This design was run with a modified .lib file in place of the original IHP SG13G2 PDK's. Gate delays, capacitances and power were changed (see the excerpt below), so these are not the results of the original IHP SG13G2. The PDK's .lef, .gds and wire RC files are unchanged.

### src/rtl/spi_gyro_responder.sv
// -----------------------------------------------------------------------------
// spi_gyro_responder
//   SPI mode-3 slave that stands in for the L3G4200D gyroscope on the board
//   SPI link. SCLK/CSN/MOSI are oversampled in the i_clk domain, the command
//   byte is decoded and a small register file is served (WHO_AM_I, CTRL_REG1..5,
//   OUT_TEMP, STATUS, OUT_X/Y/Z). A sample generator feeds new readings.
//
// Ports
//   i_clk           system clock, >= 8x sclk
//   i_rst_n         asynchronous active-low reset
//   i_sclk          SPI clock (idles high)
//   i_csn           chip select, active low
//   i_mosi          master-to-slave data
//   o_miso          slave-to-master data (idles high)
//   i_x_in/y/z      16-bit angular-rate sample
//   i_temp_in       8-bit temperature sample
//   i_sample_valid  one-clk strobe qualifying the sample inputs
//   o_ctrl_reg1/4   current CTRL_REG1 / CTRL_REG4
//   o_cfg_wr        one-clk pulse after a write to 0x20..0x24
//   o_busy          synchronised csn is low
//
// Build option
//   SPI_AUTOINC_EN  when defined, the MS command bit advances the address after
//                   every data byte; otherwise the address never moves.
// -----------------------------------------------------------------------------
module spi_gyro_responder #(
    parameter logic [7:0] WHO_AM_I_VAL = 8'hD3,
    parameter logic [7:0] CTRL1_RST    = 8'h07,
    parameter int         SYNC_STAGES  = 2
) (
    input  logic        i_clk,
    input  logic        i_rst_n,
    input  logic        i_sclk,
    input  logic        i_csn,
    input  logic        i_mosi,
    output logic        o_miso,
    input  logic [15:0] i_x_in,
    input  logic [15:0] i_y_in,
    input  logic [15:0] i_z_in,
    input  logic [7:0]  i_temp_in,
    input  logic        i_sample_valid,
    output logic [7:0]  o_ctrl_reg1,
    output logic [7:0]  o_ctrl_reg4,
    output logic        o_cfg_wr,
    output logic        o_busy
);

    typedef enum logic [1:0] {ST_IDLE, ST_CMD, ST_DATA} state_t;

    state_t r_state, w_state_nxt;

    logic [SYNC_STAGES-1:0] r_sclk_sync, r_csn_sync, r_mosi_sync;
    logic        r_sclk_d, r_csn_d;
    logic [2:0]  r_bit_cnt;
    logic [6:0]  r_rx;
    logic [7:0]  r_tx;
    logic        r_rw;
    logic [5:0]  r_addr;
    logic        r_miso, r_cfg_wr;
    logic [7:0]  r_ctrl1, r_ctrl2, r_ctrl3, r_ctrl4, r_ctrl5;
    logic [15:0] r_out_x, r_out_y, r_out_z, r_pend_x, r_pend_y, r_pend_z;
    logic [7:0]  r_out_temp, r_pend_temp;
    logic        r_pend_vld, r_zyxda, r_zyxor;
`ifdef SPI_AUTOINC_EN
    logic        r_ms;
`endif

    logic        w_sclk_s, w_csn_s, w_mosi_s;
    logic        w_sclk_rise, w_sclk_fall, w_csn_fall, w_active;
    logic [7:0]  w_rx_byte, w_rd_byte;
    logic        w_byte_done, w_cmd_done, w_data_done;
    logic [5:0]  w_next_addr, w_load_addr;
    logic        w_load, w_stat_clr, w_wr;

    // ---------------- synchronisers and edge detection ----------------
    always_ff @(posedge i_clk or negedge i_rst_n) begin
        if (!i_rst_n) begin
            r_sclk_sync <= '1;
            r_csn_sync  <= '1;
            r_mosi_sync <= '0;
            r_sclk_d    <= 1'b1;
            r_csn_d     <= 1'b1;
        end else begin
            r_sclk_sync <= {r_sclk_sync[SYNC_STAGES-2:0], i_sclk};
            r_csn_sync  <= {r_csn_sync[SYNC_STAGES-2:0],  i_csn};
            r_mosi_sync <= {r_mosi_sync[SYNC_STAGES-2:0], i_mosi};
            r_sclk_d    <= w_sclk_s;
            r_csn_d     <= w_csn_s;
        end
    end

    assign w_sclk_s    = r_sclk_sync[SYNC_STAGES-1];
    assign w_csn_s     = r_csn_sync[SYNC_STAGES-1];
    assign w_mosi_s    = r_mosi_sync[SYNC_STAGES-1];
    assign w_sclk_rise = w_sclk_s & ~r_sclk_d;
    assign w_sclk_fall = ~w_sclk_s & r_sclk_d;
    assign w_csn_fall  = ~w_csn_s & r_csn_d;

    // ---------------- byte framing ----------------
    assign w_active    = (r_state != ST_IDLE) && !w_csn_s;
    assign w_rx_byte   = {r_rx, w_mosi_s};
    assign w_byte_done = w_active && w_sclk_rise && (r_bit_cnt == 3'd7);
    assign w_cmd_done  = w_byte_done && (r_state == ST_CMD);
    assign w_data_done = w_byte_done && (r_state == ST_DATA);

`ifdef SPI_AUTOINC_EN
    assign w_next_addr = r_ms ? r_addr + 6'd1 : r_addr;   // 0x3F wraps to 0x00
`else
    assign w_next_addr = r_addr;
`endif

    // The command byte supplies the first read address directly; later loads
    // use the advanced address.
    assign w_load_addr = (r_state == ST_CMD) ? w_rx_byte[5:0] : w_next_addr;
    assign w_load      = w_cmd_done ? w_rx_byte[7] : (w_data_done && r_rw);
    assign w_stat_clr  = w_load && (w_load_addr == 6'h2D);
    assign w_wr        = w_data_done && !r_rw;

    always_comb begin
        w_rd_byte = 8'h00;
        case (w_load_addr)
            6'h0F:   w_rd_byte = WHO_AM_I_VAL;
            6'h20:   w_rd_byte = r_ctrl1;
            6'h21:   w_rd_byte = r_ctrl2;
            6'h22:   w_rd_byte = r_ctrl3;
            6'h23:   w_rd_byte = r_ctrl4;
            6'h24:   w_rd_byte = r_ctrl5;
            6'h26:   w_rd_byte = r_out_temp;
            6'h27:   w_rd_byte = {r_zyxor, 3'b000, r_zyxda, 3'b000};
            6'h28:   w_rd_byte = r_out_x[7:0];
            6'h29:   w_rd_byte = r_out_x[15:8];
            6'h2A:   w_rd_byte = r_out_y[7:0];
            6'h2B:   w_rd_byte = r_out_y[15:8];
            6'h2C:   w_rd_byte = r_out_z[7:0];
            6'h2D:   w_rd_byte = r_out_z[15:8];
            default: w_rd_byte = 8'h00;
        endcase
    end

    // ---------------- FSM ----------------
    always_ff @(posedge i_clk or negedge i_rst_n) begin
        if (!i_rst_n) r_state <= ST_IDLE;
        else          r_state <= w_state_nxt;
    end

    always_comb begin
        w_state_nxt = r_state;
        case (r_state)
            ST_IDLE: if (w_csn_fall) w_state_nxt = ST_CMD;
            ST_CMD:  if (w_cmd_done) w_state_nxt = ST_DATA;
            default: w_state_nxt = r_state;
        endcase
        // Deselect aborts from any state; partial bytes are simply dropped.
        if (w_csn_s) w_state_nxt = ST_IDLE;
    end

    // ---------------- shift path ----------------
    always_ff @(posedge i_clk or negedge i_rst_n) begin
        if (!i_rst_n) begin
            r_bit_cnt <= 3'd0;
            r_rx      <= 7'd0;
            r_tx      <= 8'd0;
            r_rw      <= 1'b0;
            r_addr    <= 6'd0;
            r_miso    <= 1'b1;
`ifdef SPI_AUTOINC_EN
            r_ms      <= 1'b0;
`endif
        end else begin
            if (r_state == ST_IDLE || w_csn_s) r_bit_cnt <= 3'd0;
            else if (w_sclk_rise)              r_bit_cnt <= r_bit_cnt + 3'd1;

            if (w_active && w_sclk_rise) r_rx <= w_rx_byte[6:0];

            if (w_cmd_done) begin
                r_rw   <= w_rx_byte[7];
                r_addr <= w_rx_byte[5:0];
`ifdef SPI_AUTOINC_EN
                r_ms   <= w_rx_byte[6];
`endif
            end else if (w_data_done) begin
                r_addr <= w_next_addr;
            end

            if (w_csn_s) begin
                r_miso <= 1'b1;
            end else if (w_load) begin
                r_tx <= w_rd_byte;
            end else if (w_sclk_fall && r_state == ST_DATA && r_rw) begin
                r_miso <= r_tx[7];
                r_tx   <= {r_tx[6:0], 1'b0};
            end
        end
    end

    // ---------------- register file ----------------
    always_ff @(posedge i_clk or negedge i_rst_n) begin
        if (!i_rst_n) begin
            r_ctrl1  <= CTRL1_RST;
            r_ctrl2  <= 8'h00;
            r_ctrl3  <= 8'h00;
            r_ctrl4  <= 8'h00;
            r_ctrl5  <= 8'h00;
            r_cfg_wr <= 1'b0;
        end else begin
            r_cfg_wr <= 1'b0;
            if (w_wr) begin
                case (r_addr)
                    6'h20: begin r_ctrl1 <= w_rx_byte; r_cfg_wr <= 1'b1; end
                    6'h21: begin r_ctrl2 <= w_rx_byte; r_cfg_wr <= 1'b1; end
                    6'h22: begin r_ctrl3 <= w_rx_byte; r_cfg_wr <= 1'b1; end
                    6'h23: begin r_ctrl4 <= w_rx_byte; r_cfg_wr <= 1'b1; end
                    6'h24: begin r_ctrl5 <= w_rx_byte; r_cfg_wr <= 1'b1; end
                    default: ;
                endcase
            end
        end
    end

    // ---------------- samples and STATUS ----------------
    always_ff @(posedge i_clk or negedge i_rst_n) begin
        if (!i_rst_n) begin
            r_out_x <= '0; r_out_y <= '0; r_out_z <= '0; r_out_temp <= '0;
            r_pend_x <= '0; r_pend_y <= '0; r_pend_z <= '0; r_pend_temp <= '0;
            r_pend_vld <= 1'b0;
            r_zyxda    <= 1'b0;
            r_zyxor    <= 1'b0;
        end else begin
            // Block data update: hold outputs while selected, keep only the newest.
            if (i_sample_valid && r_ctrl4[7] && !w_csn_s) begin
                r_pend_x <= i_x_in; r_pend_y <= i_y_in; r_pend_z <= i_z_in;
                r_pend_temp <= i_temp_in;
                r_pend_vld  <= 1'b1;
            end else if (i_sample_valid) begin
                r_out_x <= i_x_in; r_out_y <= i_y_in; r_out_z <= i_z_in;
                r_out_temp <= i_temp_in;
                r_pend_vld <= 1'b0;             // a direct sample supersedes any pending one
            end else if (w_csn_s && r_pend_vld) begin
                r_out_x <= r_pend_x; r_out_y <= r_pend_y; r_out_z <= r_pend_z;
                r_out_temp <= r_pend_temp;
                r_pend_vld <= 1'b0;
            end

            // A coincident clear and set leaves ZYXDA set and ZYXOR clear.
            if (i_sample_valid) begin
                r_zyxda <= 1'b1;
                r_zyxor <= w_stat_clr ? 1'b0 : (r_zyxor | r_zyxda);
            end else if (w_stat_clr) begin
                r_zyxda <= 1'b0;
                r_zyxor <= 1'b0;
            end
        end
    end

    assign o_miso      = r_miso;
    assign o_cfg_wr    = r_cfg_wr;
    assign o_busy      = ~w_csn_s;
    assign o_ctrl_reg1 = r_ctrl1;
    assign o_ctrl_reg4 = r_ctrl4;

endmodule

### config.mk
export PLATFORM = ihp-sg13g2
export DESIGN_NAME = spi_gyro_responder
export DESIGN_NICKNAME = d
export VERILOG_FILES = /design/src/rtl/spi_gyro_responder.sv
export SDC_FILE = /design/constraint.sdc
export NUM_CORES = 1
export LEC_CHECK = 0
export BUFFER_PORTS_ARGS = -buffer_cell sg13g2_buf_2
export CORE_AREA = 18 18 226 229
export CTS_BUF_LIST = sg13g2_buf_8
export DETAILED_ROUTE_END_ITERATION = 16
export DIE_AREA = 0 0 244 247
export LIB_FILES = /design/modified/sg13g2_stdcell_typ_1p20V_25C.lib
export PLACE_DENSITY = 0.64
export REMOVE_ABC_BUFFERS = 1
export SYNTH_ARGS = -nofsm -noshare
export SYNTH_HDL_FRONTEND = slang
export SYNTH_SLANG_ARGS = --single-unit
### constraint.sdc
create_clock -name i_clk -period 5 [get_ports i_clk]
set_input_delay 0.5 -clock i_clk [delete_from_list [all_inputs] [get_ports i_clk]]
set_output_delay 0.5 -clock i_clk [all_outputs]
set_load 0.01 [all_outputs]
### ihp-sg13g2_excerpts/config.mk
# From ihp-sg13g2/config.mk (excerpt)
# A value set with ?= is a default, which the design's own settings replace.
export DONT_USE_CELLS += \
sg13g2_lgcp_1 \
sg13g2_sighold \
sg13g2_slgcp_1 \
sg13g2_dfrbp_2
export IO_PLACER_V ?= Metal2
export IO_PLACER_H ?= Metal3
export CORE_MARGIN ?= 17.5
export PLACE_DENSITY ?= 0.65
export MIN_ROUTING_LAYER    ?= Metal2
export MAX_ROUTING_LAYER    ?= Metal5
### ihp-sg13g2_excerpts/tech.lef
# From ihp-sg13g2/lef/sg13g2_tech.lef (excerpt)
LAYER Metal2
  TYPE ROUTING ;
  DIRECTION VERTICAL ;
  PITCH 0.48 ;
  WIDTH 0.20 ;
END Metal2
LAYER Metal3
  TYPE ROUTING ;
  DIRECTION HORIZONTAL ;
  PITCH 0.42 ;
  WIDTH 0.20 ;
END Metal3
LAYER Metal4
  TYPE ROUTING ;
  DIRECTION VERTICAL ;
  PITCH 0.48 ;
  WIDTH 0.20 ;
END Metal4
LAYER Metal5
  TYPE ROUTING ;
  DIRECTION HORIZONTAL ;
  PITCH 0.42 ;
  WIDTH 0.20 ;
END Metal5
# From ihp-sg13g2/lef/sg13g2_stdcell.lef (excerpt)
SITE CoreSite
  CLASS CORE ;
  SIZE 0.48 BY 3.78 ;
END CoreSite
### ihp-sg13g2_excerpts/setRC.tcl
# From ihp-sg13g2/setRC.tcl (excerpt)
# kohm/um and pF/um, for estimates until the routed wires are extracted.
set_layer_rc -layer Metal2 -resistance 2.53519E-03 -capacitance 1.69121E-04
set_layer_rc -layer Metal3 -resistance 1.54329E-03 -capacitance 1.82832E-04
set_layer_rc -layer Metal4 -resistance 6.31424E-04 -capacitance 1.66454E-04
set_layer_rc -layer Metal5 -resistance 6.84051E-04 -capacitance 8.57431E-05
set_wire_rc -signal -resistance 2.07259E-03 -capacitance 1.73072E-04
set_wire_rc -clock -resistance 2.48603E-03 -capacitance 1.44812E-04
### ihp-sg13g2_excerpts/modified/cells.lib
/* Modified .lib (not the original IHP SG13G2 values) */
/* An excerpt, not the whole library; the values are the modified ones that the flow read. Cells:
   for some kinds of gate, the type with the most total area after synthesis of run 1. It also
   covers part of the worst setup path after layout of run 1. Delay tables are given for some arcs
   of that path, cut to the rows and columns near its slews and loads. Of an arc's conditions, only
   those that set its delay on the path are kept. The other tables are samples, cut to their first
   index points. Everything else is left out. */
/* /design/modified/sg13g2_stdcell_typ_1p20V_25C.lib (modified) */
library (sg13g2_stdcell_typ_1p20V_25C) {
  delay_model : table_lookup;
  capacitive_load_unit (1,pf);
  leakage_power_unit : "1pW";
  time_unit : "1ns";
  voltage_unit : "1V";
  input_threshold_pct_fall : 50;
  input_threshold_pct_rise : 50;
  nom_voltage : 1.2;
  output_threshold_pct_fall : 50;
  output_threshold_pct_rise : 50;
  slew_lower_threshold_pct_fall : 20;
  slew_lower_threshold_pct_rise : 20;
  slew_upper_threshold_pct_fall : 80;
  slew_upper_threshold_pct_rise : 80;
  power_lut_template (POWER_7x7ds1) {
    variable_1 : input_transition_time;
    variable_2 : total_output_net_capacitance;
  }
  lu_table_template (TIMING_DELAY_7x7ds1) {
    variable_1 : input_net_transition;
    variable_2 : total_output_net_capacitance;
  }
  power_lut_template (passive_POWER_7x1ds1) {
    variable_1 : input_transition_time;
  }
  cell (sg13g2_a21oi_1) {
    area : 9.072;
    cell_leakage_power : 170.571;
    pin (Y) {
      direction : "output";
      function : "!((A1*A2)+B1)";
    }
    pin (A1) {
      direction : "input";
      capacitance : 0.00394824;
    }
    pin (A2) {
      direction : "input";
      capacitance : 0.00399483;
    }
    pin (B1) {
      direction : "input";
      capacitance : 0.00377056;
    }
  }
  cell (sg13g2_a22oi_1) {
    area : 10.8486;
    pin (Y) {
      direction : "output";
      function : "!((A1*A2)+(B1*B2))";
      timing () {
        related_pin : "A2";
        timing_sense : negative_unate;
        timing_type : combinational;
        when : "(A1 * B1)";
        cell_fall (TIMING_DELAY_7x7ds1) {
          index_1 ("0.174, 0.3294");
          index_2 ("0.001, 0.0234");
          values ( \
            "0.131815, 0.283748", \
            "0.170848, 0.355581" \
          );
        }
      }
    }
    pin (A1) {
      direction : "input";
      capacitance : 0.00406573;
    }
    pin (A2) {
      direction : "input";
      capacitance : 0.00405535;
    }
    pin (B1) {
      direction : "input";
      capacitance : 0.00397961;
    }
    pin (B2) {
      direction : "input";
      capacitance : 0.00395016;
    }
  }
  cell (sg13g2_and2_1) {
    area : 9.072;
    cell_leakage_power : 170.636;
    pin (X) {
      direction : "output";
      function : "(A*B)";
      timing () {
        related_pin : "A";
        timing_sense : positive_unate;
        timing_type : combinational;
        cell_rise (TIMING_DELAY_7x7ds1) {
          index_1 ("0.0186, 0.0966");
          index_2 ("0.001, 0.0234");
          values ( \
            "0.0967943, 0.19722", \
            "0.143791, 0.245638" \
          );
        }
      }
    }
    pin (A) {
      direction : "input";
      capacitance : 0.0029748;
    }
    pin (B) {
      direction : "input";
      capacitance : 0.00296726;
    }
  }
  cell (sg13g2_buf_1) {
    area : 7.2576;
    cell_leakage_power : 136.793;
    pin (X) {
      direction : "output";
      function : "A";
      timing () {
        related_pin : "A";
        timing_sense : positive_unate;
        timing_type : combinational;
        cell_rise (TIMING_DELAY_7x7ds1) {
          index_1 ("0.0186, 0.0966");
          index_2 ("0.001, 0.0234");
          values ( \
            "0.0914497, 0.21218", \
            "0.152673, 0.27458" \
          );
        }
      }
    }
    pin (A) {
      direction : "input";
      capacitance : 0.00244446;
    }
  }
  cell (sg13g2_dfrbpq_1) {
    area : 48.9888;
    cell_leakage_power : 607.514;
    pin (Q) {
      direction : "output";
      function : "IQ";
      timing () {
        related_pin : "CLK";
        timing_sense : non_unate;
        timing_type : rising_edge;
        cell_rise (TIMING_DELAY_7x7ds1) {
          index_1 ("0.0186, 0.0966");
          index_2 ("0.0234, 0.039");
          values ( \
            "0.248143, 0.296657", \
            "0.290866, 0.33951" \
          );
        }
      }
    }
    pin (CLK) {
      direction : "input";
      capacitance : 0.00268659;
      internal_power () {
        rise_power (passive_POWER_7x1ds1) {
          index_1 ("0.0186, 0.0966, 0.174");
          values ( \
            "0.00695948, 0.00671611, 0.00673275" \
          );
        }
      }
    }
    pin (D) {
      direction : "input";
      capacitance : 0.00137703;
    }
    pin (RESET_B) {
      direction : "input";
      capacitance : 0.00493406;
    }
    ff (IQ,IQN) {
      clear : "RESET_B'";
      clocked_on : "CLK";
      next_state : "D";
    }
  }
  cell (sg13g2_inv_1) {
    area : 5.4432;
    cell_leakage_power : 94.5048;
    pin (Y) {
      direction : "output";
      function : "!(A)";
      timing () {
        related_pin : "A";
        timing_sense : negative_unate;
        timing_type : combinational;
        cell_rise (TIMING_DELAY_7x7ds1) {
          index_1 ("0.0186, 0.0966");
          index_2 ("0.001, 0.0234, 0.039");
          values ( \
            "0.0351656, 0.145174, 0.219114", \
            "0.0681151, 0.217818, 0.294705" \
          );
        }
      }
    }
    pin (A) {
      direction : "input";
      capacitance : 0.00364166;
    }
  }
  cell (sg13g2_mux2_1) {
    area : 18.144;
    cell_leakage_power : 256.193;
    pin (X) {
      direction : "output";
      function : "(!S*A0)+(S*A1)";
      timing () {
        related_pin : "A0";
        timing_sense : positive_unate;
        timing_type : combinational;
        cell_rise (TIMING_DELAY_7x7ds1) {
          index_1 ("0.0186, 0.0966, 0.174");
          index_2 ("0.001, 0.0234, 0.039");
          values ( \
            "0.0855388, 0.162, 0.210062", \
            "0.12399, 0.200812, 0.248977", \
            "0.150155, 0.227944, 0.276265" \
          );
        }
      }
      internal_power () {
        related_pin : "S";
        rise_power (POWER_7x7ds1) {
          index_1 ("0.0186, 0.0966, 0.174");
          index_2 ("0.001, 0.0234, 0.039");
          values ( \
            "0.0056276, 0.00586357, 0.00588062", \
            "0.00557097, 0.00579497, 0.00583118", \
            "0.00555162, 0.00573173, 0.00576992" \
          );
        }
      }
    }
    pin (A0) {
      direction : "input";
      capacitance : 0.00283616;
    }
    pin (A1) {
      direction : "input";
      capacitance : 0.0029423;
    }
    pin (S) {
      direction : "input";
      capacitance : 0.00515132;
    }
  }
  cell (sg13g2_nand2_1) {
    area : 7.2576;
    cell_leakage_power : 99.1196;
    pin (Y) {
      direction : "output";
      function : "!(A*B)";
    }
    pin (A) {
      direction : "input";
      capacitance : 0.00253962;
    }
    pin (B) {
      direction : "input";
      capacitance : 0.00262075;
    }
  }
  cell (sg13g2_nand4_1) {
    area : 10.8864;
    pin (Y) {
      direction : "output";
      function : "!(A*B*C*D)";
      timing () {
        related_pin : "D";
        timing_sense : negative_unate;
        timing_type : combinational;
        cell_fall (TIMING_DELAY_7x7ds1) {
          index_1 ("0.3294, 0.6408");
          index_2 ("0.039, 0.0648");
          values ( \
            "0.586292, 0.835617", \
            "0.680273, 0.940291" \
          );
        }
      }
    }
    pin (A) {
      direction : "input";
      capacitance : 0.00252651;
    }
    pin (B) {
      direction : "input";
      capacitance : 0.0026491;
    }
    pin (C) {
      direction : "input";
      capacitance : 0.00266558;
    }
    pin (D) {
      direction : "input";
      capacitance : 0.00263942;
    }
  }
  cell (sg13g2_nor2_2) {
    area : 10.8864;
    pin (Y) {
      direction : "output";
      function : "!(A+B)";
      timing () {
        related_pin : "A";
        timing_sense : negative_unate;
        timing_type : combinational;
        cell_rise (TIMING_DELAY_7x7ds1) {
          index_1 ("0.3294, 0.6408");
          index_2 ("0.0234, 0.039");
          values ( \
            "0.309633, 0.397274", \
            "0.395699, 0.5072" \
          );
        }
      }
    }
    pin (A) {
      direction : "input";
      capacitance : 0.00684792;
    }
    pin (B) {
      direction : "input";
      capacitance : 0.0066131;
    }
  }
  cell (sg13g2_nor2b_1) {
    area : 9.072;
    cell_leakage_power : 147.192;
    pin (Y) {
      direction : "output";
      function : "!(A+!B_N)";
    }
    pin (A) {
      direction : "input";
      capacitance : 0.00344971;
    }
    pin (B_N) {
      direction : "input";
      capacitance : 0.0026738;
    }
  }
  cell (sg13g2_nor3_2) {
    area : 16.3296;
    pin (Y) {
      direction : "output";
      function : "!(A+B+C)";
      timing () {
        related_pin : "C";
        timing_sense : negative_unate;
        timing_type : combinational;
        cell_rise (TIMING_DELAY_7x7ds1) {
          index_1 ("0.0966, 0.174, 0.3294, 0.6408");
          index_2 ("0.0468, 0.078");
          values ( \
            "0.441229, 0.656431", \
            "0.488979, 0.704092", \
            "0.58158, 0.803221", \
            "0.733056, 0.98541" \
          );
        }
      }
    }
    pin (A) {
      direction : "input";
      capacitance : 0.00679643;
    }
    pin (B) {
      direction : "input";
      capacitance : 0.00678712;
    }
    pin (C) {
      direction : "input";
      capacitance : 0.00657478;
    }
  }
  cell (sg13g2_o21ai_1) {
    area : 9.072;
    cell_leakage_power : 154.501;
    pin (Y) {
      direction : "output";
      function : "!((A1+A2)*B1)";
      timing () {
        related_pin : "B1";
        timing_sense : negative_unate;
        timing_type : combinational;
        when : "(!A1 * A2)";
        cell_fall (TIMING_DELAY_7x7ds1) {
          index_1 ("0.0186, 0.0966, 0.174, 0.3294, 0.6408");
          index_2 ("0.001, 0.0234");
          values ( \
            "0.0494627, 0.203182", \
            "0.0831363, 0.267146", \
            "0.101018, 0.321826", \
            "0.123895, 0.406144", \
            "0.153402, 0.527757" \
          );
        }
      }
      internal_power () {
        related_pin : "B1";
        rise_power (POWER_7x7ds1) {
          index_1 ("0.0186, 0.0966");
          index_2 ("0.001, 0.0234");
          values ( \
            "0.00136365, 0.00177718", \
            "0.00124016, 0.00158713" \
          );
        }
      }
    }
    pin (A1) {
      direction : "input";
      capacitance : 0.00320297;
    }
    pin (A2) {
      direction : "input";
      capacitance : 0.00317357;
    }
    pin (B1) {
      direction : "input";
      capacitance : 0.00304915;
    }
  }
  cell (sg13g2_or2_1) {
    area : 9.072;
    cell_leakage_power : 196.47;
    pin (X) {
      direction : "output";
      function : "(A+B)";
      timing () {
        related_pin : "A";
        timing_sense : positive_unate;
        timing_type : combinational;
        cell_rise (TIMING_DELAY_7x7ds1) {
          index_1 ("0.0186, 0.0966");
          index_2 ("0.001, 0.0234, 0.039");
          values ( \
            "0.0952597, 0.206756, 0.280158", \
            "0.158066, 0.270447, 0.343939" \
          );
        }
      }
    }
    pin (A) {
      direction : "input";
      capacitance : 0.00229594;
    }
    pin (B) {
      direction : "input";
      capacitance : 0.00213632;
    }
  }
  cell (sg13g2_xor2_1) {
    area : 14.5152;
    cell_leakage_power : 219.932;
    pin (X) {
      direction : "output";
      function : "(A^B)";
      timing () {
        related_pin : "A";
        timing_sense : non_unate;
        timing_type : combinational;
        cell_rise (TIMING_DELAY_7x7ds1) {
          index_1 ("0.0186, 0.0966");
          index_2 ("0.001, 0.0234");
          values ( \
            "0.0610752, 0.198294", \
            "0.0908332, 0.232718" \
          );
        }
      }
    }
    pin (A) {
      direction : "input";
      capacitance : 0.00660706;
    }
    pin (B) {
      direction : "input";
      capacitance : 0.00590595;
    }
  }
}
Results with the modified .lib:
Word level (Yosys, flattened, before mapping)
Index checks and enable logic that the tools add are counted.
Widths: inputs -> output; s select.

storage, ports and cells
  bits in registers = 192
  latch bits = 0
  RAM bits = 0
  ROM bits = 0
  input port bits = 62
  output and inout port bits = 19
  logic and storage cells = 130
  memories kept = 0

cells by class
  add/subtract/negate cells = 1
  multiply operators = 0
  div/mod/pow operators = 0
  magnitude comparators = 0
  equality and inequality tests = 25
  shift operators = 0
  muxes and demuxes = 32
  bitwise logic cells = 8
  reductions and logical operators = 35

operators with widths
  cell                 number
  $pmux 8 s14          1
  $eq 6x6->1 const B   18
  $mux 16              6
  $mux 8               4
  $reduce_and 2->1     8
  $logic_and 1x1->1    13
  $mux 1               13
  $mux 6               2
  $reduce_bool 2->1    6
  $eq 6x4->1 const B   1
  $mux 2               3
  $mux 3               2
  $ne 3x3->1 const B   2
  $reduce_bool 3->1    2
  $reduce_or 5->1      1
  $not 1->1            4
  $pmux 2 s2           1
  $add 3x1->3 const B  1
  $and 1x1->1          3
  $eq 3x3->1 const B   1
  $reduce_and 3->1     1
  $eq 2x1->1 const B   1
  $eq 2x2->1 const B   1
  $logic_not 1->1      2
  other kinds (4)      4

Logic depth before layout (Yosys ltp)
Gate-level depths: netlist of run 1.

  depth after elaboration = 10
  depth in mapped cells = 10
  gate-level depth less buffers = 7

Least setup slack after synthesis of run 1
OpenSTA, ideal clock, no wires.

  kind = reg-to-reg
  from = reg r_csn_sync[1]
  to = reg r_tx[2]
  library setup time = 0.158 ns
  arrival = 2.323 ns
  required time = 4.842 ns
  slack = 2.519 ns
  cell stages (with the launch flop) = 10
  buffers on the path = 2
  period minus slack after synthesis = 2.481 ns
  cells stage by stage = dfrbpq_1 -> o21ai_1 -> nor3_2 -> nand4_1 -> buf_4 -> or2_1 -> buf_2 -> a221oi_1 -> nor2b_1 -> a22oi_1

on the way
  cells in the longest elaborated chain, start to end = 9
  elaborated cells between the ends (all ways) = 12
  classes of those cells = mux: 2; bitwise: 1; reduce/logical: 9

RTL lines
  what                            line  source
  start, declared                 52    logic [SYNC_STAGES-1:0] r_sclk_sync, r_csn_sync, r_mosi_sync;
  start signal, assigned          85    r_csn_sync <= {r_csn_sync[SYNC_STAGES-2:0], i_csn};
  $logic_not 1->1                 100   assign w_active = (r_state != ST_IDLE) && !w_csn_s;
  $logic_and 1x1->1               100
  $logic_and 1x1->1 (2 in a row)  102   assign w_byte_done = w_active && w_sclk_rise && (r_bit_cnt == 3'd7);
  $logic_and 1x1->1               104   assign w_data_done = w_byte_done && (r_state == ST_DATA);
  $logic_and 1x1->1               115   assign w_load = w_cmd_done ? w_rx_byte[7] : (w_data_done && r_rw);
  $mux 1                          115
  $reduce_bool 2->1 (no line)     n/a
  $reduce_and 2->1 (no line)      n/a
  end signal, assigned            188   r_tx <= w_rd_byte;
  end signal, assigned            191   r_tx <= {r_tx[6:0], 1'b0};
  end, declared                   56    logic [7:0] r_tx;

Parallel ways exist; a longest one is shown, timed or not.
A chain may end at the register's enable or synchronous reset.

Worst setup path after layout of run 1
  from = reg r_csn_sync[1]
  to = reg r_tx[1]

Same word-level chain as after synthesis.

The excerpt's cells in the synthesized netlist of run 1
cells by type
  library cell      number  total area (µm²)
  dfrbpq_1          192     9405.8
  mux2_1            122     2213.6
  o21ai_1           85      771.1
  a21oi_1           72      653.2
  nor2b_1           72      653.2
  nand2_1           84      609.6
  a22oi_1           44      477.3
  buf_1             64      464.5
  and2_1            11      99.8
  inv_1             18      98.0
  or2_1             6       54.4
  nor3_2            3       49.0
  xor2_1            2       29.0
  nand4_1           2       21.8
  nor2_2            1       10.9
  other types (13)  64      600.6
  all cells         842     16211.8

Cell delays on the worst setup path of the routed design of run 1
With extracted wires. A load is pins plus wire; the timer also models wire resistance, so a delay can differ from the table's value at that load.

launch
  kind = reg-to-reg
  launch clock arrival = 0.6470 ns

arc by arc
  library cell  timing arc  edge in and out  wire delay to the input (ns)  slew at the input (ns)  load (pF)  arc delay (ns)  output arrival (ns)
  dfrbpq_1      CLK -> Q    rise -> rise     0.0000                        0.0508                  0.0339     0.2984          0.9454
  o21ai_1       B1 -> Y     rise -> fall     0.0001                        0.1600                  0.0198     0.2777          1.2232
  nor3_2        C -> Y      fall -> rise     0.0001                        0.2322                  0.0516     0.5564          1.7797
  nand4_1       D -> Y      rise -> fall     0.0004                        0.5573                  0.0437     0.7015          2.4816
  nor2_2        A -> Y      fall -> rise     0.0007                        0.6326                  0.0300     0.4404          2.9226
  o21ai_1       B1 -> Y     rise -> fall     0.0004                        0.3403                  0.0203     0.3708          3.2938
  nor4_1        A -> Y      fall -> rise     0.0003                        0.3180                  0.0054     0.3660          3.6601
  a22oi_1       A2 -> Y     rise -> fall     0.0000                        0.2612                  0.0025     0.1654          3.8256

at the end point
  arrival = 3.8256 ns
  required time = 5.4834 ns
  slack = 1.6579 ns

Results with the modified .lib:
==> results.cfg, run 1 <==
[setup_path]
timing.critical_path.slowest_stage_cell = sg13g2_nand4_1
critPathMaxFanout = 8
r2r_setup_slack_ns = 1.66
startpoint = r_csn_sync[1]
cp_cell_sequence = o21ai_1 -> nor3_2 -> nand4_1 -> nor2_2 -> o21ai_1 -> nor4_1 -> a22oi_1
cp_top_family = simple AND/OR/NAND/NOR gates
buffers_plus_inverters_on_the_worst_setup_path = 0
endpoint = r_tx[1]
criticalPathCategory = register to register
cp-end-kind = register
worst-endpoint-arrival_ns = 3.83
critical_path.most_common_cell = sg13g2_o21ai_1
reg2regPathDepth = 7
worstReg2RegStart = r_csn_sync[1]
critical-path-max-stage-delay_ns = 0.70
end_of_the_worst_register_to_register_path = r_tx[1]
setup.worst_path.start_class = register
worstSetupPathDepth = 7
required_time_of_the_critical_path_ns = 5.48

[clock_network]
clockBufferDepth = 3
cts_resized = 0
cts.reportedPaths.clkPinSlew_ns = 0.05
ctsHtreeMaxLevel = 5
postCtsSetupBuffers = 0
cts_hold_buffers = 1
cts_tree = done
cts_root_buffer = sg13g2_buf_8
clk_latency_ns = 0.66
cts_made_buffers = 49
cts.sinks = 192

[route]
via_count = 6552
drt_pre_antenna_iters = 4
metal4_wirelength_um = 824
drt.antenna.violating_nets = 0
drtIter0Drc = 245
routed_wl_um = 31300
highest_layer_used_for_signal_routing = Metal4
vias_per_cell = 6.55
routed_wire_length_per_instance_um = 31.3
drt-metal2-wl_um = 15700
remaining_drc_errors = 0
routed-wl-metal3_um = 14700

[floorplan]
design.die.area_um2 = 60300
floorplan.io_pins = 81
placeableCoreArea_um2 = 43100
num_rows = 55
die_height_um = 247
fp.dieW_um = 244
taps = 0
starting_density_of_the_core_pct = 37.6

[job]
timing.max_cap.violations = 0

[place]
dpl_worst_slack_ns = 1.75
port-buffer-count = 80
gp_congestion = 0.501
hpwl_um = 23900

[pwr]
ir_worst_vdd_uv = 3240
cellPowerDensity_nw_per_um2 = 129
leakage_nw = 2830

[yosys]
synthCells = 842
synth_cell_type_count = 28
avgSynthCellArea_um2 = 19.3
synth-seq-area-share_pct = 58.0
total_standard_cell_area_after_synthesis_um2 = 16200
yosys_register_bits = 192
yosysWarnings = 1

[sta]
tns_ns = 0
timing.clock.skew_ns = 0.0177
timing.slew.headroom_pct = 64.8
grt_setup_unrepaired = false
peak_freq_mhz = 299
fanout_violations = 1
final_hold_viol_count = 0
final-max-slew-violation-count = 0
worst_slack_ns = 1.66
final-setup-viol-count = 0
post-route-period-util_pct = 66.8
tightestPinTransition_ns = 0.882
post-route-min-period_ns = 3.34

[cells_and_area]
layout-area-overhead-vs-synth_pct = 12.9
layout.cells.most_common = sg13g2_dfrbpq_1
antenna_cells = 0
drive_gt1_share_pct = 13.8
finalCoreUtilization_pct = 42.5
fillCellCount = 2549
number_of_nets_at_the_end_of_the_flow = 1064
final-seq-area_um2 = 9410
layout_common_cells = sg13g2_dfrbpq_1, sg13g2_mux2_1, sg13g2_buf_1
multi_input_combinational_cell_area_um2 = 6190

[hold_path]
hold_class = primary input to register
worstHoldPathCells = 2

[run_status]
run_status = complete, but fails checks
failed_checks = max-fanout violations

[global_route]
grt.overflow.total = 0
grt.total_usage_pct = 6.96
via_count_of_the_first_global_routing_pass = 7112
grt_max_degree = 17
global_route_wire_length_before_repair_um = 48400
initial_antenna_violation_count = 0
state kept, by name (all words and copies together) (netlist names), 16 cells and up:
| register | flops |
|---|---|
| r_pend_z | 16 |
| r_out_x | 16 |
| r_out_y | 16 |
| r_pend_y | 16 |
| r_out_z | 16 |
| r_pend_x | 16 |
worst min-delay path by stage:
stage	from	end	slack [ns]
2_1_floorplan	r_csn_sync[0]	r_csn_sync[1]	0.21
3_3_place_gp	r_mosi_sync[0]	r_mosi_sync[1]	0.21
3_5_place_dp	r_sclk_sync[0]	r_sclk_sync[1]	0.21
4_1_cts	i_csn	r_csn_sync[0]	0.01
5_1_grt	i_csn	r_csn_sync[0]	0.003
6_report	i_sclk	r_sclk_sync[0]	0.04
layer usage:
| layer | global-route usage (%) | vias to the layer above |
|---|---|---|
| Metal1 | - | 3395 |
| Metal2 | 16.1 | 3021 |
| Metal3 | 12.0 | 136 |
| Metal4 | 0.0639 | 0 |
| Metal5 | 0 | - |
layout make-up:
type / instances / share of cell area (%)
inverter: 18 / 0.535
sequential: 192 / 51.4
timing repair buffer: 178 / 7.95
multi-input combinational: 563 / 33.8
clock buffer: 49 / 6.31
worst register-to-register path, stage by stage (launching register included):
cell and delay (ns):
sg13g2_dfrbpq_1 0.30, sg13g2_o21ai_1 0.28, sg13g2_nor3_2 0.56, sg13g2_nand4_1 0.70, sg13g2_nor2_2 0.44, sg13g2_o21ai_1 0.37, sg13g2_nor4_1 0.37, sg13g2_a22oi_1 0.17
power by group:
group / internal [W] / switching [W] / total (W)
sequential: 0.00133 / 0.0000232 / 0.00135
combinational: 0.0000397 / 0.000111 / 0.000151
clock: 0.000430 / 0.000425 / 0.000857
logic make-up after synthesis:
kind of cell / after synthesis / synth area share (%)
compound gates: 207 / 12.2
xor+xnor: 3 / 0.269
buf+inv: 87 / 3.78
flops: 192 / 58.0
mux: 122 / 13.7
simple gates: 231 / 12.0
Yosys cell counts:
cell             count  area [um^2]
sg13g2_dfrbpq_1    192         9410
sg13g2_mux2_1      122         2210
sg13g2_o21ai_1      85          771
sg13g2_nand2_1      84          610
sg13g2_a21oi_1      72          653
sg13g2_nor2b_1      72          653
sg13g2_buf_1        64          464
sg13g2_a22oi_1      44          477
sg13g2_nor2_1       21          152
sg13g2_inv_1        18         98.0
sg13g2_and2_1       11         99.8
sg13g2_nand2b_1     10         90.7
sg13g2_nand3_1       9         81.6
sg13g2_nor3_1        6         54.4
sg13g2_or2_1         6         54.4
sg13g2_a221oi_1      4         58.1
sg13g2_buf_2         4         36.3
sg13g2_nor3_2        3         49.0
sg13g2_nor4_1        3         32.7
sg13g2_a21o_1        2         25.4
sg13g2_nand4_1       2         21.8
sg13g2_xor2_1        2         29.0
sg13g2_and4_1        1         14.5
sg13g2_buf_4         1         14.5
sg13g2_nand3b_1      1         12.7
sg13g2_nor2_2        1         10.9
sg13g2_or3_1         1         12.7
sg13g2_xnor2_1       1         14.5
metrics by stage:
| stage | area [um^2] | std cells | power, W | hold WS [ns] |
|---|---|---|---|---|
| after floorplan | 15700 | 773 | 0.00143 | 0.206 |
| final | 18300 | 1000 | 0.00236 | 0.0383 |
| after global routing | 18300 | 1000 | 0.00246 | 0.00348 |
| after global placement | 17100 | 950 | 0.00153 | 0.210 |
| after detailed placement | 17100 | 950 | 0.00153 | 0.208 |
| after CTS | 18300 | 1000 | 0.00238 | 0.0104 |
No activity file was read; power rests on OpenSTA's default activity.
==> run 2, diff against run 1 <==
- clock period: 5 -> 3.1 ns (I/O delays scaled with it)
Results with the modified .lib:
==> results.cfg, run 2 (synthesis results as in run 1) <==
[run_status]
run_status = complete, but fails checks
failed_checks = max-fanout violations

[pwr]
ir_worst_vdd_uv = 3050
netSwitchingFraction_pct = 23.8
p_switching_w = 0.000918
comb_power_share_pct = 7.2
p_clk_share_pct = 36.0
leakage_nw = 2730
internal-power_w = 0.00293
cellPowerDensity_nw_per_um2 = 197
p_seq_share_pct = 56.8

[setup_path]
cp_top_family = simple AND/OR/NAND/NOR gates
cp-end-kind = register
critPathMaxFanout = 8
setup.worst_path.start_class = register
critical_path.most_common_cell = sg13g2_o21ai_1
critical-path-max-stage-delay_ns = 0.52
worst-endpoint-arrival_ns = 3.29
criticalPathCategory = register to register
buffers_plus_inverters_on_the_worst_setup_path = 0
required_time_of_the_critical_path_ns = 3.60
cp_cell_sequence = o21ai_1 -> nor3_2 -> nand4_1 -> nor2_2 -> o21ai_1 -> nor4_1 -> a22oi_1
worstSetupPathDepth = 7
reg2regPathDepth = 7
timing.critical_path.slowest_stage_cell = sg13g2_nand4_1

[clock_network]
cts_tree = done
clk_latency_ns = 0.66
cts.reportedPaths.clkPinSlew_ns = 0.05
clockBufferDepth = 3
cts_made_buffers = 49
cts.sinks = 192
ctsHtreeMaxLevel = 5
cts_root_buffer = sg13g2_buf_8
cts_resized = 0

[global_route]
grt_max_degree = 17
global_route_wire_length_before_repair_um = 49600
grt.overflow.total = 0
grt.total_usage_pct = 7.09
initial_antenna_violation_count = 0
via_count_of_the_first_global_routing_pass = 7477

[route]
routed_wl_um = 32100
remaining_drc_errors = 0
drtIter0Drc = 301
vias_per_cell = 6.27
routed_wire_length_per_instance_um = 29.8
drt.antenna.violating_nets = 0
via_count = 6767
drt_pre_antenna_iters = 4

[sta]
tightestPinTransition_ns = 0.790
tns_ns = 0
final_hold_viol_count = 0
timing.clock.skew_ns = 0.0154
grt_setup_unrepaired = false
fanout_violations = 1
timing.slew.headroom_pct = 68.5
worst_slack_ns = 0.312
fin_hold_ws_ns = 0.227
post-route-period-util_pct = 89.9
final-setup-viol-count = 0
final-max-slew-violation-count = 0
peak_freq_mhz = 359
post-route-min-period_ns = 2.79

[place]
hpwl_um = 24300
dpl_worst_slack_ns = 0.378
port-buffer-count = 80
placedInstanceArea_um2 = 17400
cell_count_after_placement = 971
gp_congestion = 0.532

[cells_and_area]
layout-area-overhead-vs-synth_pct = 20.5
antenna_cells = 0
finalNonFillerCells = 1079
drive_gt1_share_pct = 14.4
final_cell_area_um2 = 19500
layout_common_cells = sg13g2_dfrbpq_1, sg13g2_mux2_1, sg13g2_buf_1
layout.cells.most_common = sg13g2_dfrbpq_1
number_of_nets_at_the_end_of_the_flow = 1143

[hold_path]
worstHoldPathCells = 0
hold_class = register to register

[floorplan]
floorplan.io_pins = 81
placeableCoreArea_um2 = 43100
fp.dieW_um = 244
taps = 0
num_rows = 55
die_height_um = 247
starting_density_of_the_core_pct = 37.6
design.die.area_um2 = 60300

[job]
timing.max_cap.violations = 0
==> run 2: final cells by class <==
cell class | count | area, um^2
clock buffers | 49 | 1160
multi-input cells | 563 | 6190
repair buffers | 257 | 2690
flip-flops and latches | 192 | 9410
fillers | 2462 | 23600
inverters | 18 | 98.0
==> run 2: power by group through the flow <==
stage / combinational (W) / sequential [W] / clock (W)
2_1_floorplan: 0.0000946 / 0.00222 / 0
6_report: 0.000277 / 0.00219 / 0.00139
3_5_place_dp: 0.000246 / 0.00223 / 0
4_1_cts: 0.000278 / 0.00219 / 0.00141
5_1_grt: 0.000309 / 0.00219 / 0.00151
3_3_place_gp: 0.000242 / 0.00222 / 0
==> run 2: stage by stage <==
stage	utilization, %	power, W
detailed placement	40.4	0.00247
global placement	40.4	0.00247
finish	45.3	0.00385
global route	45.3	0.00401
floorplan	-	0.00231
CTS	45.3	0.00388
==> run 2: what timing repair did <==
| action | in CTS | in global routing |
|---|---|---|
| endpoints found under the hold margin | 65 | 0 |
| setup buffers | 0 | 0 |
| hold buffers | 59 | 0 |
==> run 2: per-layer routing <==
metal	global-route usage (%)	vias to the layer above	wire length, um
Metal1	-	3560	-
Metal2	16.1	3096	16100
Metal3	12.3	105	15100
Metal4	0.263	6	908
Metal5	0	-	20
==> run 2: final timing paths <==
| path | slack, ns | from | to |
|---|---|---|---|
| worst min-delay path | 0.23 | r_sclk_sync[0] | r_sclk_sync[1] |
| max in group asynchronous | 1.86 | i_rst_n | r_pend_y[12] |
| worst min register to register | 0.23 | r_sclk_sync[0] | r_sclk_sync[1] |
| min in group asynchronous | 0.26 | i_rst_n | r_out_z[7] |
| worst max-delay path | 0.31 | r_csn_sync[1] | r_tx[4] |
| worst max register to register | 0.31 | r_csn_sync[1] | r_tx[4] |
==> run 3, diff against run 2 <==
- CAP_MARGIN: unset -> 10
- PLACE_DENSITY: 0.64 -> 0.58
- TNS_END_PERCENT: unset -> 30
Results with the modified .lib:
==> results.cfg, run 3 (synthesis results as in run 1) <==
[run_status]
run_status = complete, but fails checks
failed_checks = max-fanout violations

[cells_and_area]
layout-area-overhead-vs-synth_pct = 21.3
fillCellCount = 2503
number_of_nets_at_the_end_of_the_flow = 1150
antenna_cells = 0
finalNonFillerCells = 1086
finalCoreUtilization_pct = 45.6
layout.cells.most_common = sg13g2_dfrbpq_1
layout_common_cells = sg13g2_dfrbpq_1, sg13g2_mux2_1, sg13g2_buf_1
drive_gt1_share_pct = 14.6

[clock_network]
clockBufferDepth = 3
cts_resized = 0
cts_made_buffers = 49
clk_latency_ns = 0.66
cts.reportedPaths.clkPinSlew_ns = 0.06
cts_root_buffer = sg13g2_buf_8
cts.sinks = 192
cts_tree = done
ctsHtreeMaxLevel = 5

[setup_path]
setup.worst_path.start_class = register
critPathMaxFanout = 8
cp_cell_sequence = nand2b_1 -> or3_1 -> o21ai_1 -> buf_1 -> nand2_1 -> o21ai_1 -> nor4_1 -> a22oi_1
critical-path-max-stage-delay_ns = 0.51
buffers_plus_inverters_on_the_worst_setup_path = 1
required_time_of_the_critical_path_ns = 3.61
criticalPathCategory = register to register
timing.critical_path.slowest_stage_cell = sg13g2_buf_1
cp-end-kind = register
critical_path.most_common_cell = sg13g2_o21ai_1
cp_top_family = simple AND/OR/NAND/NOR gates
worst-endpoint-arrival_ns = 3.12

[route]
routed_wire_length_per_instance_um = 29.6
via_count = 6717
vias_per_cell = 6.19
drt.antenna.violating_nets = 0
drtIter0Drc = 289
routed_wl_um = 32200
drt_pre_antenna_iters = 4
remaining_drc_errors = 0

[pwr]
comb_power_share_pct = 7.3
p_seq_share_pct = 56.8
internal-power_w = 0.00294
cellPowerDensity_nw_per_um2 = 196
p_clk_share_pct = 35.9
leakage_nw = 2700
netSwitchingFraction_pct = 23.7
p_switching_w = 0.000916
ir_worst_vdd_uv = 3940

[floorplan]
num_rows = 55
placeableCoreArea_um2 = 43100
fp.dieW_um = 244
floorplan.io_pins = 81
taps = 0
design.die.area_um2 = 60300
starting_density_of_the_core_pct = 37.6
die_height_um = 247

[sta]
final-setup-viol-count = 0
final_hold_viol_count = 0
post-route-min-period_ns = 2.61
peak_freq_mhz = 383
timing.clock.skew_ns = 0.0164
final-max-slew-violation-count = 0
fin_hold_ws_ns = 0.108
timing.slew.headroom_pct = 65.8
grt_setup_unrepaired = false
tns_ns = 0
fanout_violations = 1
tightestPinTransition_ns = 0.857
post-route-period-util_pct = 84.3

[global_route]
grt.total_usage_pct = 7.11
grt_max_degree = 17
global_route_wire_length_before_repair_um = 49300
via_count_of_the_first_global_routing_pass = 7309
initial_antenna_violation_count = 0
grt.overflow.total = 0

[place]
port-buffer-count = 80
gp_congestion = 0.485
hpwl_um = 24400
cell_count_after_placement = 978

[job]
timing.max_cap.violations = 0

[hold_path]
hold_class = primary input to register
[run 3: changes by cell type in the layout (fill, tap and decap cells not counted), sizes merged]
cell and change:
buf +7
[run 3: repair_timing]
item,4_1_cts,5_1_grt
setup buffers,0,0
hold buffers,59,0
hold endpoints to repair,65,0
[run 3: per-layer routing]
| layer | wire length [um] | track usage [%] | vias to the layer above |
|---|---|---|---|
| Metal1 | - | - | 3575 |
| Metal3 | 15000 | 12.1 | 95 |
| Metal2 | 16200 | 16.2 | 3047 |
| Metal5 | 0 | 0 | - |
| Metal4 | 1050 | 0.426 | 0 |
[run 3: path summary, 6_finish.rpt]
path                                     start              to  slack (ns)  cells past startpoint
worst max-delay path                r_state[0]         r_tx[1]        0.49                      8
worst min-delay path            i_sample_valid         r_zyxda        0.11                      2
worst max register to register      r_state[0]         r_tx[1]        0.49                      8
worst min register to register  r_sclk_sync[0]  r_sclk_sync[1]        0.23                      0
max in group asynchronous              i_rst_n          o_miso        1.77                      4
min in group asynchronous              i_rst_n         r_rx[6]        0.33                      2
[run 3: stage by stage]
| step | total power, W | setup WS (ns) | instance area [um^2] |
|---|---|---|---|
| floorplan | 0.00231 | -0.814 | 15700 |
| detailed placement | 0.00248 | 0.292 | 17600 |
| CTS | 0.00388 | 0.471 | 19700 |
| finish | 0.00386 | 0.488 | 19700 |
| global placement | 0.00248 | 0.510 | 17500 |
| global route | 0.00402 | 0.244 | 19700 |
[run 3: worst reg2reg max path: cells and delay by family, from the launching register on]
kind / cells / stage delay, ns
buf+inv: 1 / 0.51
simple gates: 4 / 1.14
compound gates: 3 / 0.54
flops: 1 / 0.27
[run 3: power groups by stage]
| stage | clock, W | sequential [W] | combinational (W) |
|---|---|---|---|
| after floorplan | 0 | 0.00222 | 0.0000946 |
| after global placement | 0 | 0.00222 | 0.000251 |
| after detailed placement | 0 | 0.00223 | 0.000253 |
| after CTS | 0.00141 | 0.00219 | 0.000284 |
| after global routing | 0.00151 | 0.00219 | 0.000315 |
| final | 0.00138 | 0.00219 | 0.000281 |
[run 3: layout make-up]
cell class | instances | area (um^2) | share of cell area [%]
Timing Repair Buffer | 264 | 2820 | 14.3
Sequential cell | 192 | 9410 | 47.8
Inverter | 18 | 98.0 | 0.498
Clock buffer | 49 | 1160 | 5.88
Multi-Input combinational cell | 563 | 6190 | 31.5
